Note: the PDK is modified. The flow below ran on ASAP7 with modified .lib files, in which the cells' delays, pin capacitances and power were randomly rescaled. The results are therefore not those of the original ASAP7. The other PDK files (.lef, .gds, wire RC) are unchanged.

### src/rtl/serial_addsub_if.sv
// Operand / result bundle for the bit-serial adder/subtractor.
// master: switch/button side (drives operands and start strobe)
// slave : the arithmetic unit (drives result and handshake)
interface serial_addsub_if #(
    parameter int WIDTH = 4
);
    logic [WIDTH-1:0] a;
    logic [WIDTH-1:0] b;
    logic             sub;
    logic             start;
    logic [WIDTH:0]   o;
    logic             ovf;
    logic             busy;
    logic             done;

    modport master (
        output a, b, sub, start,
        input  o, ovf, busy, done
    );

    modport slave (
        input  a, b, sub, start,
        output o, ovf, busy, done
    );
endinterface

### src/rtl/serial_addsub.sv
// Bit-serial adder/subtractor, LSB first, one bit per clock.
// A button strobe is synchronised and edge-detected to launch one operation;
// the (WIDTH+1)-bit result and signed-overflow flag are held until the next one.
// Optional build macro ACCUMULATE_EN: operand A is the held result low bits
// (running total), and port a is ignored.
module serial_addsub #(
    parameter int WIDTH       = 4,
    parameter int SYNC_STAGES = 2
) (
    input  logic          clk,
    input  logic          rst_n,
    serial_addsub_if.slave bus
);
    localparam int CW = (WIDTH > 2) ? $clog2(WIDTH) : 1;
    localparam logic [CW-1:0] LAST_BIT = CW'(WIDTH - 1);

    localparam logic [1:0] S_IDLE  = 2'd0;
    localparam logic [1:0] S_SHIFT = 2'd1;
    localparam logic [1:0] S_DONE  = 2'd2;

    function automatic logic maj(input logic x, input logic y, input logic z);
        return (x & y) | (x & z) | (y & z);
    endfunction

    // Signed overflow: operands agree in sign but the result sign differs.
    function automatic logic sovf(input logic sa, input logic sb, input logic ss);
        return (sa == sb) && (ss != sa);
    endfunction

    logic [1:0]             state;
    logic [SYNC_STAGES-1:0] sync_p;
    logic                   prev;
    logic                   launch;
    logic [CW-1:0]          cnt;
    logic [WIDTH-1:0]       opa;
    logic [WIDTH-1:0]       opb;
    logic [WIDTH-1:0]       s;
    logic                   carry;
    logic                   sub_q;
    logic [WIDTH-1:0]       opa_src;
    logic                   ai;
    logic                   bi;
    logic                   sbit;
    logic                   cnext;

`ifdef ACCUMULATE_EN
    assign opa_src = bus.o[WIDTH-1:0];
`else
    assign opa_src = bus.a;
`endif

    assign launch = sync_p[SYNC_STAGES-1] & ~prev;
    assign ai     = opa[0];
    assign bi     = opb[0];
    assign sbit   = ai ^ bi ^ carry;
    assign cnext  = maj(ai, bi, carry);

    // Start-strobe synchroniser and previous-level flop for rising-edge detect.
    always_ff @(posedge clk or negedge rst_n) begin
        if (!rst_n) begin
            sync_p <= '0;
            prev   <= 1'b0;
        end else begin
            sync_p <= {sync_p[SYNC_STAGES-2:0], bus.start};
            prev   <= sync_p[SYNC_STAGES-1];
        end
    end

    // Control FSM; result registers load on the last serial bit so done and o appear together.
    always_ff @(posedge clk or negedge rst_n) begin
        if (!rst_n) begin
            state    <= S_IDLE;
            cnt      <= '0;
            bus.busy <= 1'b0;
            bus.done <= 1'b0;
            bus.o    <= '0;
            bus.ovf  <= 1'b0;
        end else begin
            case (state)
                S_IDLE: begin
                    bus.done <= 1'b0;
                    if (launch) begin
                        state    <= S_SHIFT;
                        bus.busy <= 1'b1;
                        cnt      <= '0;
                    end
                end
                S_SHIFT: begin
                    cnt <= cnt + 1'b1;
                    if (cnt == LAST_BIT) begin
                        state    <= S_DONE;
                        bus.busy <= 1'b0;
                        bus.done <= 1'b1;
                        bus.o    <= {sub_q ? ~cnext : cnext, sbit, s[WIDTH-1:1]};
                        bus.ovf  <= sovf(ai, bi, sbit);
                    end
                end
                S_DONE: begin
                    bus.done <= 1'b0;
                    state    <= S_IDLE;
                end
                default: begin
                    state    <= S_IDLE;
                    bus.busy <= 1'b0;
                    bus.done <= 1'b0;
                end
            endcase
        end
    end

    // Serial datapath: operands shift right, sum bits enter at the MSB.
    always_ff @(posedge clk) begin
        if (state == S_IDLE && launch) begin
            opa   <= opa_src;
            opb   <= bus.sub ? ~bus.b : bus.b;
            carry <= bus.sub;
            sub_q <= bus.sub;
        end else if (state == S_SHIFT) begin
            opa   <= opa >> 1;
            opb   <= opb >> 1;
            s     <= {sbit, s[WIDTH-1:1]};
            carry <= cnext;
        end
    end
endmodule

### src/flat_wrapper.sv
// flat-port wrapper written by rule: the top's interface ports become plain ports
module serial_addsub_flat 
#(
    parameter int WIDTH       = 4,
    parameter int SYNC_STAGES = 2
)
  (clk, rst_n, bus_a, bus_b, bus_sub, bus_start, bus_o, bus_ovf, bus_busy, bus_done);
  serial_addsub_if #(.WIDTH(WIDTH)) bus_i ();
  input  logic clk;
  input  logic rst_n;
  input wire logic [$bits(bus_i.a)-1:0] bus_a;
  input wire logic [$bits(bus_i.b)-1:0] bus_b;
  input wire logic [$bits(bus_i.sub)-1:0] bus_sub;
  input wire logic [$bits(bus_i.start)-1:0] bus_start;
  output wire logic [$bits(bus_i.o)-1:0] bus_o;
  output wire logic [$bits(bus_i.ovf)-1:0] bus_ovf;
  output wire logic [$bits(bus_i.busy)-1:0] bus_busy;
  output wire logic [$bits(bus_i.done)-1:0] bus_done;
  assign bus_i.a = bus_a;
  assign bus_i.b = bus_b;
  assign bus_i.sub = bus_sub;
  assign bus_i.start = bus_start;
  assign bus_o = bus_i.o;
  assign bus_ovf = bus_i.ovf;
  assign bus_busy = bus_i.busy;
  assign bus_done = bus_i.done;
  serial_addsub #(.WIDTH(WIDTH), .SYNC_STAGES(SYNC_STAGES)) u_core (.clk(clk), .rst_n(rst_n), .bus(bus_i));
endmodule
### config.mk
export PLATFORM = asap7
export DESIGN_NAME = serial_addsub_flat
export DESIGN_NICKNAME = d
export VERILOG_FILES = /design/src/rtl/serial_addsub_if.sv /design/src/rtl/serial_addsub.sv /design/src/flat_wrapper.sv
export SDC_FILE = /design/constraint.sdc
export NUM_CORES = 1
export LEC_CHECK = 0
export ABC_AREA = 1
export ABC_CLOCK_PERIOD_IN_PS = 550
export BC_NLDM_LIB_FILES = /design/modified/asap7sc7p5t_AO_RVT_FF_nldm_211120.lib /design/modified/asap7sc7p5t_INVBUF_RVT_FF_nldm_220122.lib /design/modified/asap7sc7p5t_OA_RVT_FF_nldm_211120.lib /design/modified/asap7sc7p5t_SIMPLE_RVT_FF_nldm_211120.lib /design/modified/asap7sc7p5t_SEQ_RVT_FF_nldm_220123.lib
export BUFFER_PORTS_ARGS = -buffer_cell BUFx2_ASAP7_75t_R
export CAP_MARGIN = 20
export CORE_MARGIN = 1
export CORE_UTILIZATION = 60
export CORNER = BC
export CTS_CLUSTER_DIAMETER = 15
export DETAILED_ROUTE_END_ITERATION = 8
export GPL_ROUTABILITY_DRIVEN = 1
export GPL_TIMING_DRIVEN = 0
export PLACE_DENSITY = 0.84
export SLEW_MARGIN = 20
export SYNTH_ARGS = -nofsm -noshare
export SYNTH_HDL_FRONTEND = slang
export SYNTH_SLANG_ARGS = --single-unit
### constraint.sdc
# times in ps, capacitances in fF
create_clock -name clk -period 550 [get_ports clk]
set_input_delay 165 -clock clk [delete_from_list [all_inputs] [get_ports clk]]
set_output_delay 165 -clock clk [all_outputs]
set_load 0.5 [all_outputs]
### asap7_excerpts/config.mk
# Some lines of asap7/config.mk
# The design's config.mk overrides what is set with ?=.
export DONT_USE_CELLS          = *x1p*_ASAP7* *xp*_ASAP7*
export DONT_USE_CELLS          += SDF* ICG*
export IO_PLACER_H             ?= M4
export IO_PLACER_V             ?= M5
export PLACE_DENSITY ?= 0.60
export MIN_ROUTING_LAYER       ?= M2
export MIN_CLK_ROUTING_LAYER   ?= M4
export MAX_ROUTING_LAYER       ?= M7
### asap7_excerpts/tech.lef
# Some lines of asap7/lef/asap7_tech_1x_201209.lef
LAYER M1
  TYPE ROUTING ;
  DIRECTION VERTICAL ;
  PITCH 0.036 ;
  WIDTH 0.018 ;
END M1
LAYER M2
  TYPE ROUTING ;
  DIRECTION HORIZONTAL ;
  WIDTH 0.018 ;
  PITCH 0.045 0.036 ;
END M2
LAYER M3
  TYPE ROUTING ;
  DIRECTION VERTICAL ;
  PITCH 0.036 ;
  WIDTH 0.018 ;
END M3
LAYER M4
  TYPE ROUTING ;
  DIRECTION HORIZONTAL ;
  PITCH 0.048 ;
  WIDTH 0.024 ;
END M4
LAYER M5
  TYPE ROUTING ;
  DIRECTION VERTICAL ;
  PITCH 0.048 ;
  WIDTH 0.024 ;
END M5
LAYER M6
  TYPE ROUTING ;
  DIRECTION HORIZONTAL ;
  PITCH 0.064 ;
  WIDTH 0.032 ;
END M6
LAYER M7
  TYPE ROUTING ;
  DIRECTION VERTICAL ;
  PITCH 0.064 ;
  WIDTH 0.032 ;
  TYPE ROUTING ;
  DIRECTION VERTICAL ;
END M7
# Some lines of asap7/lef/asap7sc7p5t_28_R_1x_220121a.lef
SITE asap7sc7p5t
  CLASS CORE ;
  SIZE 0.054 BY 0.270 ;
END asap7sc7p5t
### asap7_excerpts/setRC.tcl
# Some lines of asap7/setRC.tcl
# kohm/um and fF/um, for estimates until the routed wires are extracted.
set_layer_rc -layer M2 -resistance 4.62311E-02 -capacitance 1.84542E-01
set_layer_rc -layer M3 -resistance 3.63251E-02 -capacitance 1.53955E-01
set_layer_rc -layer M4 -resistance 2.03083E-02 -capacitance 1.89434E-01
set_layer_rc -layer M5 -resistance 1.93005E-02 -capacitance 1.71593E-01
set_layer_rc -layer M6 -resistance 1.18619E-02 -capacitance 1.76146E-01
set_layer_rc -layer M7 -resistance 1.25311E-02 -capacitance 1.47030E-01
set_wire_rc -signal -resistance 3.23151E-02 -capacitance 1.73323E-01
set_wire_rc -clock -resistance 5.13971E-02 -capacitance 1.44549E-01
### asap7_excerpts/modified/cells.lib
/* modified .lib: these are not the original PDK's values */
/* Excerpt of the modified library that the flow read. It holds, for a selection of cell families,
   the type with the most total area after synthesis (run 1). It also covers part of the worst setup
   path after layout (run 1). Delay tables are given for some arcs of that path, cut to the rows and
   columns near its slews and loads. The other tables are samples, cut to their first index points.
   All files have the units and conditions of the first. Everything else is left out. */
/* /design/modified/asap7sc7p5t_AO_RVT_FF_nldm_211120.lib (modified) */
library (asap7sc7p5t_AO_RVT_FF_nldm_211120) {
  delay_model : table_lookup;
  capacitive_load_unit (1,ff);
  leakage_power_unit : "1pW";
  time_unit : "1ps";
  voltage_unit : "1V";
  input_threshold_pct_fall : 50;
  input_threshold_pct_rise : 50;
  nom_voltage : 0.77;
  output_threshold_pct_fall : 50;
  output_threshold_pct_rise : 50;
  slew_lower_threshold_pct_fall : 10;
  slew_lower_threshold_pct_rise : 10;
  slew_upper_threshold_pct_fall : 90;
  slew_upper_threshold_pct_rise : 90;
  lu_table_template (delay_template_7x7_x1) {
    variable_1 : input_net_transition;
    variable_2 : total_output_net_capacitance;
  }
  cell (AO21x1_ASAP7_75t_R) {
    area : 0.08748;
    leakage_power () {
      value : 89.3965;
    }
    pin (Y) {
      direction : output;
      function : "(A1 * A2) + (B)";
      max_capacitance : 46.08;
      timing () {
        related_pin : "A1";
        timing_sense : positive_unate;
        timing_type : combinational;
        cell_rise (delay_template_7x7_x1) {
          index_1 ("5, 10, 20");
          index_2 ("0.72, 1.44, 2.88");
          values ( \
            "12.7977, 15.1586, 19.3874", \
            "13.709, 16.0737, 20.2968", \
            "15.2177, 17.6257, 21.8938" \
          );
        }
      }
    }
    pin (A1) {
      direction : input;
      capacitance : 0.78741;
      rise_capacitance : 0.78741;
      fall_capacitance : 0.776728;
    }
    pin (A2) {
      direction : input;
      capacitance : 0.8054;
      rise_capacitance : 0.8054;
      fall_capacitance : 0.805181;
    }
    pin (B) {
      direction : input;
      capacitance : 0.805768;
      rise_capacitance : 0.796059;
      fall_capacitance : 0.805768;
    }
  }
}
/* /design/modified/asap7sc7p5t_INVBUF_RVT_FF_nldm_220122.lib (modified) */
library (asap7sc7p5t_INVBUF_RVT_FF_nldm_211120) {
  lu_table_template (delay_template_7x7_x1) {
    variable_1 : input_net_transition;
    variable_2 : total_output_net_capacitance;
  }
  cell (BUFx16f_ASAP7_75t_R) {
    area : 0.32076;
    leakage_power () {
      value : 587.093;
    }
    pin (Y) {
      direction : output;
      function : "A";
      max_capacitance : 737.28;
    }
    pin (A) {
      direction : input;
      capacitance : 2.8053;
      rise_capacitance : 2.8049;
      fall_capacitance : 2.8053;
    }
  }
  cell (BUFx2_ASAP7_75t_R) {
    area : 0.0729;
    pin (Y) {
      direction : output;
      function : "A";
      max_capacitance : 92.16;
      timing () {
        related_pin : "A";
        timing_sense : positive_unate;
        timing_type : combinational;
        cell_rise (delay_template_7x7_x1) {
          index_1 ("10, 20");
          index_2 ("1.44, 2.88");
          values ( \
            "16.3875, 19.0174", \
            "19.5028, 22.1162" \
          );
        }
      }
    }
    pin (A) {
      direction : input;
      capacitance : 0.623205;
      rise_capacitance : 0.623205;
      fall_capacitance : 0.622842;
    }
  }
  cell (INVx1_ASAP7_75t_R) {
    area : 0.04374;
    leakage_power () {
      value : 37.8348;
    }
    pin (Y) {
      direction : output;
      function : "!A";
      max_capacitance : 46.08;
      timing () {
        related_pin : "A";
        timing_sense : negative_unate;
        timing_type : combinational;
        cell_rise (delay_template_7x7_x1) {
          index_1 ("20, 40, 80");
          index_2 ("0.72, 1.44, 2.88");
          values ( \
            "10.6842, 14.2122, 19.7714", \
            "14.2466, 18.925, 26.3721", \
            "19.1485, 25.5719, 35.499" \
          );
        }
      }
    }
    pin (A) {
      direction : input;
      capacitance : 0.902505;
      rise_capacitance : 0.902455;
      fall_capacitance : 0.902505;
    }
  }
}
/* /design/modified/asap7sc7p5t_OA_RVT_FF_nldm_211120.lib (modified) */
library (asap7sc7p5t_OA_RVT_FF_nldm_211120) {
  lu_table_template (delay_template_7x7_x1) {
    variable_1 : input_net_transition;
    variable_2 : total_output_net_capacitance;
  }
  power_lut_template (power_template_7x7_x1) {
    variable_1 : input_transition_time;
    variable_2 : total_output_net_capacitance;
  }
  cell (OA21x2_ASAP7_75t_R) {
    area : 0.10206;
    leakage_power () {
      value : 103.002;
    }
    pin (Y) {
      direction : output;
      function : "(A1 * B) + (A2 * B)";
      max_capacitance : 92.16;
      timing () {
        related_pin : "A1";
        timing_sense : positive_unate;
        timing_type : combinational;
        cell_rise (delay_template_7x7_x1) {
          index_1 ("5, 10");
          index_2 ("1.44, 2.88, 5.76");
          values ( \
            "11.2039, 13.0166, 16.1218", \
            "12.2508, 14.064, 17.1667" \
          );
        }
      }
      internal_power () {
        related_pin : "B";
        when : "(!A1 * A2)";
        rise_power (power_template_7x7_x1) {
          index_1 ("5, 10");
          index_2 ("1.44, 2.88");
          values ( \
            "0.305118, 0.319238", \
            "0.296827, 0.31001" \
          );
        }
      }
    }
    pin (A1) {
      direction : input;
      capacitance : 0.77913;
      rise_capacitance : 0.768751;
      fall_capacitance : 0.77913;
    }
    pin (A2) {
      direction : input;
      capacitance : 0.817097;
      rise_capacitance : 0.817097;
      fall_capacitance : 0.81701;
    }
    pin (B) {
      direction : input;
      capacitance : 0.801764;
      rise_capacitance : 0.801764;
      fall_capacitance : 0.792858;
    }
  }
}
/* /design/modified/asap7sc7p5t_SIMPLE_RVT_FF_nldm_211120.lib (modified) */
library (asap7sc7p5t_SIMPLE_RVT_FF_nldm_250407) {
  lu_table_template (delay_template_7x7) {
    variable_1 : input_net_transition;
    variable_2 : total_output_net_capacitance;
  }
  power_lut_template (power_template_7x7) {
    variable_1 : input_transition_time;
    variable_2 : total_output_net_capacitance;
  }
  cell (AND3x1_ASAP7_75t_R) {
    area : 0.08748;
    cell_leakage_power : 105.106;
    leakage_power () {
      value : 105.106;
    }
    pin (Y) {
      direction : output;
      function : "(A * B * C)";
      max_capacitance : 46.08;
      timing () {
        related_pin : "A";
        timing_sense : positive_unate;
        timing_type : combinational;
        cell_rise (delay_template_7x7) {
          index_1 ("5, 10");
          index_2 ("0.72, 1.44");
          values ( \
            "13.1482, 15.2851", \
            "14.1964, 16.3214" \
          );
        }
      }
    }
    pin (A) {
      direction : input;
      capacitance : 0.685988;
      rise_capacitance : 0.685043;
      fall_capacitance : 0.685988;
    }
    pin (B) {
      direction : input;
      capacitance : 0.643069;
      rise_capacitance : 0.643069;
      fall_capacitance : 0.63134;
    }
    pin (C) {
      direction : input;
      capacitance : 0.677688;
      rise_capacitance : 0.677688;
      fall_capacitance : 0.665152;
    }
  }
  cell (FAx1_ASAP7_75t_R) {
    area : 0.20412;
    cell_leakage_power : 110.527;
    leakage_power () {
      value : 110.527;
    }
    pin (CON) {
      direction : output;
      function : "(!A * !B) + (!A * !CI) + (!B * !CI)";
      max_capacitance : 46.08;
      timing () {
        related_pin : "A";
        timing_sense : negative_unate;
        timing_type : combinational;
        cell_rise (delay_template_7x7) {
          index_1 ("5, 10");
          index_2 ("0.72, 1.44");
          values ( \
            "17.4172, 22.1042", \
            "19.0965, 23.7993" \
          );
        }
      }
    }
    pin (SN) {
      direction : output;
      function : "(A * B * !CI) + (A * !B * CI) + (!A * B * CI) + (!A * !B * !CI)";
      max_capacitance : 46.08;
    }
    pin (A) {
      direction : input;
      capacitance : 2.08415;
      rise_capacitance : 2.08415;
      fall_capacitance : 2.08223;
    }
    pin (B) {
      direction : input;
      capacitance : 2.28682;
      rise_capacitance : 2.28348;
      fall_capacitance : 2.28682;
    }
    pin (CI) {
      direction : input;
      capacitance : 1.68432;
      rise_capacitance : 1.68202;
      fall_capacitance : 1.68432;
    }
  }
  cell (NAND2x1_ASAP7_75t_R) {
    area : 0.08748;
    cell_leakage_power : 75.9437;
    leakage_power () {
      value : 75.9437;
    }
    pin (Y) {
      direction : output;
      function : "(!A) + (!B)";
      max_capacitance : 46.08;
      timing () {
        related_pin : "A";
        timing_sense : negative_unate;
        timing_type : combinational;
        cell_rise (delay_template_7x7) {
          index_1 ("5, 10, 20");
          index_2 ("0.72, 1.44");
          values ( \
            "6.66925, 8.39119", \
            "8.07882, 9.81105", \
            "10.5731, 12.6342" \
          );
        }
      }
      internal_power () {
        related_pin : "B";
        rise_power (power_template_7x7) {
          index_1 ("5, 10");
          index_2 ("0.72, 1.44");
          values ( \
            "0.300431, 0.328468", \
            "0.274011, 0.298336" \
          );
        }
      }
    }
    pin (A) {
      direction : input;
      capacitance : 1.21925;
      rise_capacitance : 1.21925;
      fall_capacitance : 1.1812;
    }
    pin (B) {
      direction : input;
      capacitance : 1.22102;
      rise_capacitance : 1.2192;
      fall_capacitance : 1.22102;
    }
  }
  cell (NOR2x1_ASAP7_75t_R) {
    area : 0.08748;
    cell_leakage_power : 34.8634;
    leakage_power () {
      value : 34.8634;
    }
    pin (Y) {
      direction : output;
      function : "(!A * !B)";
      max_capacitance : 46.08;
      timing () {
        related_pin : "A";
        timing_sense : negative_unate;
        timing_type : combinational;
        cell_rise (delay_template_7x7) {
          index_1 ("5, 10");
          index_2 ("0.72, 1.44");
          values ( \
            "8.03138, 10.2675", \
            "9.47399, 11.7814" \
          );
        }
      }
    }
    pin (A) {
      direction : input;
      capacitance : 0.969602;
      rise_capacitance : 0.936948;
      fall_capacitance : 0.969602;
    }
    pin (B) {
      direction : input;
      capacitance : 0.982729;
      rise_capacitance : 0.982729;
      fall_capacitance : 0.980985;
    }
  }
  cell (OR2x2_ASAP7_75t_R) {
    area : 0.08748;
    cell_leakage_power : 154.859;
    leakage_power () {
      value : 154.859;
    }
    pin (Y) {
      direction : output;
      function : "(A) + (B)";
      max_capacitance : 92.16;
      timing () {
        related_pin : "A";
        timing_sense : positive_unate;
        timing_type : combinational;
        cell_rise (delay_template_7x7) {
          index_1 ("5, 10");
          index_2 ("1.44, 2.88");
          values ( \
            "11.9983, 13.9768", \
            "13.3093, 15.2826" \
          );
        }
      }
    }
    pin (A) {
      direction : input;
      capacitance : 0.711908;
      rise_capacitance : 0.696274;
      fall_capacitance : 0.711908;
    }
    pin (B) {
      direction : input;
      capacitance : 0.709332;
      rise_capacitance : 0.709332;
      fall_capacitance : 0.708624;
    }
  }
  cell (TIEHIx1_ASAP7_75t_R) {
    area : 0.04374;
    cell_leakage_power : 1.07241;
    leakage_power () {
      value : 1.07241;
    }
    pin (H) {
      direction : output;
      function : "1";
    }
  }
  cell (XOR2x2_ASAP7_75t_R) {
    area : 0.16038;
    cell_leakage_power : 156.143;
    leakage_power () {
      value : 156.143;
    }
    pin (Y) {
      direction : output;
      function : "(A * !B) + (!A * B)";
      max_capacitance : 92.16;
      timing () {
        related_pin : "A";
        timing_sense : non_unate;
        timing_type : combinational;
        cell_rise (delay_template_7x7) {
          index_1 ("5, 10, 20");
          index_2 ("1.44, 2.88");
          values ( \
            "29.808, 33.1441", \
            "31.7015, 35.0429", \
            "34.9945, 38.3386" \
          );
        }
      }
    }
    pin (A) {
      direction : input;
      capacitance : 0.876327;
      rise_capacitance : 0.808473;
      fall_capacitance : 0.876327;
    }
    pin (B) {
      direction : input;
      capacitance : 0.951931;
      rise_capacitance : 0.951931;
      fall_capacitance : 0.946176;
    }
  }
}
/* /design/modified/asap7sc7p5t_SEQ_RVT_FF_nldm_220123.lib (modified) */
library (asap7sc7p5t_SEQ_RVT_FF_nldm_220123) {
  lu_table_template (delay_template_7x7) {
    variable_1 : input_net_transition;
    variable_2 : total_output_net_capacitance;
  }
  power_lut_template (passive_power_template_7x1) {
    variable_1 : input_transition_time;
  }
  cell (DFFASRHQNx1_ASAP7_75t_R) {
    area : 0.37908;
    leakage_power () {
      value : 167.79;
    }
    pin (QN) {
      direction : output;
      function : "IQN";
      max_capacitance : 46.08;
      timing () {
        related_pin : "CLK";
        timing_sense : non_unate;
        timing_type : rising_edge;
        cell_fall (delay_template_7x7) {
          index_1 ("10, 20, 40, 80");
          index_2 ("1.44, 2.88");
          values ( \
            "50.7933, 58.4363", \
            "54.1764, 61.8299", \
            "59.194, 66.8364", \
            "65.859, 73.5057" \
          );
        }
      }
    }
    pin (CLK) {
      direction : input;
      capacitance : 0.553467;
      rise_capacitance : 0.553467;
      fall_capacitance : 0.553254;
      internal_power () {
        when : "(!D * !RESETN * !SETN * !QN)";
        rise_power (passive_power_template_7x1) {
          index_1 ("5, 10");
          values ( \
            "0.31443, 0.30988" \
          );
        }
      }
    }
    pin (D) {
      direction : input;
      capacitance : 0.685772;
      rise_capacitance : 0.685772;
      fall_capacitance : 0.682562;
    }
    pin (RESETN) {
      direction : input;
      capacitance : 0.8832;
      rise_capacitance : 0.8832;
      fall_capacitance : 0.880333;
    }
    pin (SETN) {
      direction : input;
      capacitance : 1.28091;
      rise_capacitance : 1.27832;
      fall_capacitance : 1.28091;
    }
    ff (IQN,IQNN) {
      clear : "!SETN";
      clocked_on : "CLK";
      next_state : "!D";
      preset : "!RESETN";
    }
  }
}
# results with the modified .lib
Word level (Yosys, flattened, before mapping):

Index checks and enable logic that the tools add are counted.

* add/subtract/negate cells: 1
* equal/unequal tests: 7
* muxes and demuxes: 18
* bitwise logic cells: 13
* reduce and logical (&&, ||, !) cells: 10

Operator list (number)
* $mux W4: 5
* $pmux W2 S2: 2
* $reduce_and A2 Y1: 4
* $mux W1: 7
* $mux W2: 3
* $and A1 B1 Y1: 4
* $eq A2 B2 Y1 const B: 2
* $ne A2 B1 Y1 const B: 2
* $not A1 Y1: 4
* $not A4 Y4: 1
* $reduce_bool A2 Y1: 2
* $pmux W1 S3: 1
* $reduce_and A3 Y1: 1
* $add A2 B1 Y2 const B: 1
* $eq A2 B1 Y1 const B: 1
* $logic_and A1 B1 Y1: 2
* $logic_not A2 Y1: 1
* $or A1 B1 Y1: 2
* $xor A1 B1 Y1: 2
* $eq A1 B1 Y1: 1
* $ne A1 B1 Y1: 1

* bits in registers: 29
* input port bits: 12
* word-level logic and storage cells: 62

Depth between registers and ports, before layout:

Gate-level depths: netlist (run 1).

* depth after elaboration: 5
* depth in mapped cells: 6
* depth with buffers taken out: 6

Worst setup path after synthesis (run 1):

No wires, ideal clock.

* path type: input to register
* from: in bus_b[0]
* to: reg u_core.opb[0]
* data arrival time: 211.8 ps
* slack: 319.7 ps
* stages on the path: 3
* path buffers: 0
* cells stage by stage: XOR2x2 NOR2x1 OAI21x1

* cells in the longest elaborated chain, start to end: 3

RTL lines
* start, declared: RTL line flat_wrapper.sv:12 `input wire logic [$bits(bus_i.b)-1:0] bus_b;`
* $not A4 Y4: RTL line serial_addsub.sv:115 `opb <= bus.sub ? ~bus.b : bus.b;`
* $mux W4 (*): RTL line serial_addsub.sv:115
* $mux W4 (*): RTL line serial_addsub.sv:113 `if (state == S_IDLE && launch) begin`
* end signal, assigned: RTL line serial_addsub.sv:115
* end signal, assigned: RTL line serial_addsub.sv:120 `opb <= opb >> 1;`
* end, declared: RTL line serial_addsub.sv:36 `logic [WIDTH-1:0] opb;`

Mark *: on every way between the ends. The rest lies on a longest branch, timed or not.
A chain may end at the register's enable or synchronous reset.

Worst setup path in the final report (run 1):

* from: reg u_core.bus.ovf (netlist name)
* to: out bus_ovf

RTL lines
* end, declared: RTL line flat_wrapper.sv:16 `output wire logic [$bits(bus_i.ovf)-1:0] bus_ovf;`

No word-level cell between the ends.

Use of the excerpt's cells after synthesis (run 1):

Instances and area
* DFFASRHQNx1: number 15, area 5.686 sq um
* NAND2x1: number 25, area 2.187 sq um
* OA21x2: number 14, area 1.429 sq um
* INVx1: number 26, area 1.137 sq um
* NOR2x1: number 6, area 0.525 sq um
* XOR2x2: number 3, area 0.481 sq um
* AO21x1: number 4, area 0.350 sq um
* BUFx16f: number 1, area 0.321 sq um
* AND3x1: number 3, area 0.262 sq um
* FAx1: number 1, area 0.204 sq um
* OR2x2: number 1, area 0.087 sq um
* TIEHIx1: number 1, area 0.044 sq um
* other types (11): number 39, area 7.130 sq um
* all cells: number 139, area 19.843 sq um

Cell delays on the worst setup path of the routed design (run 1):

With extracted wires. A load is pins plus wire; the timer also models wire resistance, so a delay can differ from the table's value at that load.

* path type: register to output
* clock arrival at the launching flip-flop: 43.9 ps

Arcs
* DFFASRHQNx1: timing arc CLK to QN, transitions rise to fall, input wire delay 0.0 ps, slew at the input 38.2 ps, load 2.65 fF, cell delay 65.0 ps, arrival at the output 108.9 ps
* INVx1: timing arc A to Y, transitions fall to rise, input wire delay 0.2 ps, slew at the input 31.6 ps, load 0.63 fF, cell delay 12.2 ps, arrival at the output 121.4 ps
* BUFx2: timing arc A to Y, transitions rise to rise, input wire delay 0.0 ps, slew at the input 14.1 ps, load 0.64 fF, cell delay 16.2 ps, arrival at the output 137.6 ps

* data arrival time: 137.6 ps
* data required time: 385.0 ps
* slack: 247.4 ps

# results with the modified .lib
==> metrics, run 1 <==
status=complete, no violations; residual DRC count=0; All-Layer GR Usage=6.528%; Synth warnings=1; area delta synth->final=17.71%; postcts setup bufs=0; wire length per cell=1.266 µm; Final Max Slew Viols=0; CTS tree=built; total gr overflow=0; Sw Pwr=0.1609 mW; core area=32.46 µm²; fraction of layout cells with a size suffix above 1=30.68%; CTS Buf Count=3; Reg power frac=37.8%; mapped cell area=19.84 µm²; Yosys top cell by area=DFFASRHQNx1; Startpoint Class=register; Critical Path AT=138 ps; DR vias=1,173; reg2reg setup slack=340 ps; Area after DPL=23.07 µm²; Starting DRT DRC Count=21; crit end category=primary output; vias in the first global route=1,219; Slew @ Worst Pin=80.12 ps; top cells by area, synth=DFFASRHQNx1, DFFHQNx1, NAND2x1; setup repair after global routing missed its margin=no; Final HPWL DP=225.6 µm; Final Setup Violations=0; total of max-cap violations=0; clk_skew=5.148 ps; row cnt=21; Yosys reg bits=28; Tmin final=302.6 ps; starting density of the core=61.14%; Net Sw Frac=40.52%; antenna-violating nets left=0; cts hold-fix bufs=0; design area=23.36 µm²; M3 wire length=144 µm; Fillers=194; Clock Root Buffer=BUFx2; largest net degree at the start of global routing=16; commonest non-fill, non-tap cell in the layout=INVx1; combinational power share=53.1%; Die Ht=7.750 µm; Clock Sinks=28; drt pass-1 iters=3; first-pass GRT wire length=506 µm; Final nets=190; H-tree levels=1; maximum vdd ir drop=0.01003 V; critical-path cell list=INVx1 -> BUFx2; register area share after synthesis=47.76%; Synth top area share=28.66%; n_diodes=0; crit path max fanout=2; CP required=385 ps; M2 wire length=98 µm; number of port buffers=19; leading cell types in the layout, fill and taps excluded=INVx1, NAND2x1, BUFx2; P_leak=11.65 nW; total power density per cell area=17,010 nW/µm²; vias per inst=5.381; Max stage delay on crit path=65 ps; Tot Pwr=0.3972 mW; setup total negative slack=0 ps; slowest library cell on the worst path=DFFASRHQNx1; Int Pwr=0.2362 mW; Max Used Layer=M5; Worst-path clk slew=41 ps; final hold violations=0; Synth Instances=139; PostCTS Resize Cnt=0; Clock power frac=9.1%; Die ar.=60.06 µm²; Clock Latency Late Sink=46 ps; Synth cell types=23; Slew HR=74.96%; Routability Congestion=0.4721; Routed M4 length=25 µm; final WL=276 µm; FMAX=3.304 GHz; Die Width=7.750 µm; buffer depth of the longest clock path=2; Hold Path Class=register to register; syn_area_per_cell=0.1428 µm²; I/O pin count=20; period utilization=55.03%; Setup CP Type=register to primary output
==> routing by layer <==
| layer | GRT usage, % | vias up |
|---|---|---|
| M1 | - | 485 |
| M2 | 13.60 | 625 |
| M3 | 14.15 | 53 |
| M4 | 2.189 | 10 |
| M5 | 1.833 | 0 |
| M6 | 0 | 0 |
| M7 | 0 | - |
==> power groups by stage <==
stage | combinational (mW) | clock [mW] | sequential [mW]
2_1_floorplan | 0.183 | 0 | 0.150
3_3_place_gp | 0.210 | 0 | 0.152
3_5_place_dp | 0.212 | 0 | 0.153
4_1_cts | 0.213 | 0.0368 | 0.150
5_1_grt | 0.221 | 0.0384 | 0.152
6_report | 0.211 | 0.0361 | 0.150
==> critical path, delay by kind of cell, from the launching register on <==
kind     cells  cell delay, ps
buf+inv      2              28
flops        1              65
==> through the flow <==
stage               instances  utilization, %  setup slack [ps]  hold slack [ps]
floorplan                 153               -             319.7            38.64
global placement          214           71.07             290.4            39.36
detailed placement        214           71.07             289.6            39.86
CTS                       218           71.97             245.6            40.02
global route              218           71.97             242.1            41.03
finish                    218           71.97             247.4            39.64
==> worst paths after layout <==
path | start | endpoint | depth (start not counted)
max | u_core.bus.ovf | bus_ovf | 2
min | u_core.sync_p[0] | u_core.sync_p[1] | 1
max reg2reg | u_core.state[0] | u_core.bus.o[3] | 6
min reg2reg | u_core.sync_p[0] | u_core.sync_p[1] | 1
max in group asynchronous | rst_n | u_core.bus.busy | 1
min in group asynchronous | rst_n | u_core.bus.o[1] | 1
==> layout make-up <==
| cell class | instances | area [µm²] | area share (%) |
|---|---|---|---|
| sequential | 28 | 9.477 | 40.57 |
| multi-input combinational | 80 | 8.558 | 36.64 |
| timing repair buffer | 19 | 1.385 | 5.930 |
| inverter | 28 | 1.298 | 5.556 |
| tap | 42 | 1.225 | 5.243 |
| tie | 15 | 0.6561 | 2.809 |
| buffer | 2 | 0.4666 | 1.997 |
| clock buffer | 4 | 0.2916 | 1.248 |
==> cell usage after synthesis, drive strengths merged <==
master     count
AND2           1
AND3           3
AO21           4
BUF            2
DFFASRHQN     15
DFFHQN        13
FA             1
INV           28
NAND2         28
NOR2           7
OA21          14
OA22           2
OAI21         10
OAI22          4
OR2            1
TIEHI          1
XNOR2          2
XOR2           3
==> registers in the layout, indices dropped and copies added (netlist names) <==
name,flops
u_core.bus.o,5
u_core.opa,4
u_core.opb,4
u_core.s,3
u_core.cnt,2
u_core.state,2
u_core.sync_p,2
u_core.bus.busy,1
u_core.bus.done,1
u_core.bus.ovf,1
u_core.carry,1
u_core.prev,1
u_core.sub_q,1
==> kinds of logic after synthesis <==
family          after synthesis  share of synthesized area, %
other cells                   1                        0.2204
buf+inv                      30                         8.891
compound gates               34                         19.25
simple gates                 40                         18.81
fa+ha+maj                     1                         1.029
flops                        28                         47.76
xor+xnor                      5                         4.041
Power figures use the tool's default switching activity.
==> run 2, diff against run 1 <==
--- a/config.mk
+++ b/config.mk
@@ -5,19 +5,19 @@
 export SDC_FILE = /design/constraint.sdc
 export NUM_CORES = 1
 export LEC_CHECK = 0
-export ABC_AREA = 1
-export ABC_CLOCK_PERIOD_IN_PS = 550
+export ABC_AREA = 0
+export ABC_CLOCK_PERIOD_IN_PS = 250
 export BC_NLDM_LIB_FILES = /design/modified/asap7sc7p5t_AO_RVT_FF_nldm_211120.lib /design/modified/asap7sc7p5t_INVBUF_RVT_FF_nldm_220122.lib /design/modified/asap7sc7p5t_OA_RVT_FF_nldm_211120.lib /design/modified/asap7sc7p5t_SIMPLE_RVT_FF_nldm_211120.lib /design/modified/asap7sc7p5t_SEQ_RVT_FF_nldm_220123.lib
 export BUFFER_PORTS_ARGS = -buffer_cell BUFx2_ASAP7_75t_R
 export CAP_MARGIN = 20
 export CORE_MARGIN = 1
-export CORE_UTILIZATION = 60
+export CORE_UTILIZATION = 51
 export CORNER = BC
 export CTS_CLUSTER_DIAMETER = 15
 export DETAILED_ROUTE_END_ITERATION = 8
 export GPL_ROUTABILITY_DRIVEN = 1
 export GPL_TIMING_DRIVEN = 0
-export PLACE_DENSITY = 0.84
+export PLACE_DENSITY = 0.76
 export SLEW_MARGIN = 20
 export SYNTH_ARGS = -nofsm -noshare
 export SYNTH_HDL_FRONTEND = slang
==> constraint.sdc (replaced) <==
# times in ps, capacitances in fF
create_clock -name clk -period 250 [get_ports clk]
set_input_delay 75 -clock clk [delete_from_list [all_inputs] [get_ports clk]]
set_output_delay 75 -clock clk [all_outputs]
set_load 0.5 [all_outputs]
# results with the modified .lib
==> metrics, run 2 <==
Post-synth top flop=DFFASRHQNx1; Yosys reg bits=28 (unchanged); setup repair after global routing missed its margin=no; Tmin final=208.8 ps; CP required=175 ps (-210 ps); P_leak=11.29 nW (-3.1%); Critical Path AT=134 ps (-4 ps); Reg with most FFs=u_core.bus.o; mapped cell area=18.12 µm² (-8.7%); area delta synth->final=19.39%; Slew @ Worst Pin=64.33 ps (-15.79 ps); Synth top area share=31.38% (+2.7 points); total gr overflow=0 (unchanged); top cells by area, synth=DFFASRHQNx1, DFFHQNx1, INVx1; Setup CP Type=register to primary output; antenna-violating nets left=0 (unchanged); cts hold-fix bufs=0 (unchanged); H-tree levels=1 (unchanged); CTS tree=built; crit end category=primary output; final hold violations=0 (unchanged); total of max-cap violations=0 (unchanged); Final nets=175 (-7.9%); design area=21.64 µm² (-7.4%); maximum vdd ir drop=0.02051 V (+100%); postcts setup bufs=0 (unchanged); list of most frequent post-synthesis cells=INVx1, DFFASRHQNx1, DFFHQNx1; Die Width=7.961 µm (+2.7%); period utilization=83.51%; Synth warnings=1 (unchanged); FMAX=4.790 GHz; Startpoint Class=register; Clock Latency Late Sink=45 ps (about the same); CTS Buf Count=3 (unchanged); row cnt=21 (unchanged); Yosys top cell by area=DFFASRHQNx1; Final Max Slew Viols=0 (unchanged); vias in the first global route=1,165 (-4.4%); Multi-input gate area=6.998 µm² (-18%); residual DRC count=0 (unchanged); syn_area_per_cell=0.1462 µm² (+2.4%); Clock Root Buffer=BUFx2; most instantiated library cell after synthesis=INVx1; All-Layer GR Usage=6.277% (-0.25 points); register area share after synthesis=52.29% (+4.5 points); n_diodes=0 (unchanged); PostCTS Resize Cnt=0 (unchanged); Synth cell types=31 (+35%); clk_skew=4.620 ps (-0.5278 ps); Top Registers=u_core.bus.o (5), u_core.opa (4), u_core.opb (4); Hold Path Class=input port to register; setup total negative slack=0 ps (unchanged); largest net degree at the start of global routing=16 (unchanged); Final Setup Violations=0 (unchanged); Starting DRT DRC Count=20 (-4.8%); crit path max fanout=2 (unchanged); final WL=278 µm (+0.72%); Slew HR=79.90% (+4.9 points); core area=33.37 µm² (+2.8%); Clock Sinks=28 (unchanged); DR vias=1,139 (-2.9%); first-pass GRT wire length=489 µm (-3.4%); drt pass-1 iters=2 (-1); Async S/R FF share, synth=53.57% (unchanged); vias per inst=5.611 (+4.3%); Seq. cell area=9.477 µm² (unchanged); number of port buffers=19 (unchanged); status=complete, no violations; commonest non-fill, non-tap cell in the layout=BUFx2; starting density of the core=54.30% (-6.8 points); Die ar.=63.38 µm² (+5.5%); wire length per cell=1.369 µm (+8.2%); Area after DPL=21.35 µm² (-7.5%); fraction of layout cells with a size suffix above 1=34.16% (+3.5 points); Final HPWL DP=213.5 µm (-5.4%); Worst-path clk slew=40 ps (about the same); Synth Instances=124 (-11%); total power density per cell area=38,140 nW/µm² (+120%); I/O pin count=20 (unchanged); buffer depth of the longest clock path=2 (unchanged); Routability Congestion=0.4651 (-1.5%); Die Ht=7.961 µm (+2.7%); leading cell types in the layout, fill and taps excluded=BUFx2, INVx1, DFFASRHQNx1, TIEHIx1, DFFHQNx1; Fillers=203 (+4.6%); Largest register FFs=5 (unchanged)
## run 2: critical path: stages, from the launching register on
cell	delay [ps]
DFFASRHQNx1	56
INVx1	15
BUFx2	18
## run 2: power by group
part	leakage (nW)	switching, mW	internal, mW
clock	0.157	0.0519	0.0266
sequential	3.31	0.0573	0.272
combinational	7.82	0.192	0.225
## run 2: metal layers
layer	track usage, %	routed length [µm]
M2	13.37	106
M6	0	0
M3	12.82	139
M7	0	0
M5	1.771	7
M4	2.801	25
## run 2: through the flow
step	utilization [%]	worst slack (ps)	cells	hold WS [ps]	total power, mW
floorplan	-	71.47	138	39.64	0.6871
global placement	63.96	63.76	199	40.97	0.7485
detailed placement	63.96	63.82	199	40.69	0.7542
CTS	64.83	39.84	203	22.28	0.8309
global route	64.83	31.93	203	19.69	0.8559
finish	64.83	41.23	203	22.81	0.8252
## run 2: cell type report
type / count / share of cell area [%]
sequential: 28 / 43.80
tie: 15 / 3.032
multi-input combinational: 66 / 32.35
clock buffer: 4 / 1.348
tap: 42 / 5.660
timing repair buffer: 19 / 6.402
buffer: 5 / 2.358
inverter: 24 / 5.054
## run 2: path summary, 6_finish.rpt
path | from | to | cells past startpoint | slack [ps]
setup / recovery | u_core.bus.busy | bus_busy | 2 | 41
hold / removal | bus_start | u_core.sync_p[0] | 1 | 23
setup reg to reg | u_core.cnt[0] | u_core.bus.o[2] | 5 | 57
hold reg to reg | u_core.sync_p[0] | u_core.sync_p[1] | 1 | 40
max in group asynchronous | rst_n | u_core.state[0] | 1 | 207
min in group asynchronous | rst_n | u_core.state[1] | 1 | 24
## run 2: cell families after synthesis
logic type	synth area share [%]
buffers and inverters	8.850
flip-flops	52.29
other	0.2414
AO/OA/AOI/OAI	18.99
adder cells (fa/ha/maj)	1.126
XOR/XNOR	4.425
AND/OR/NAND/NOR	14.08
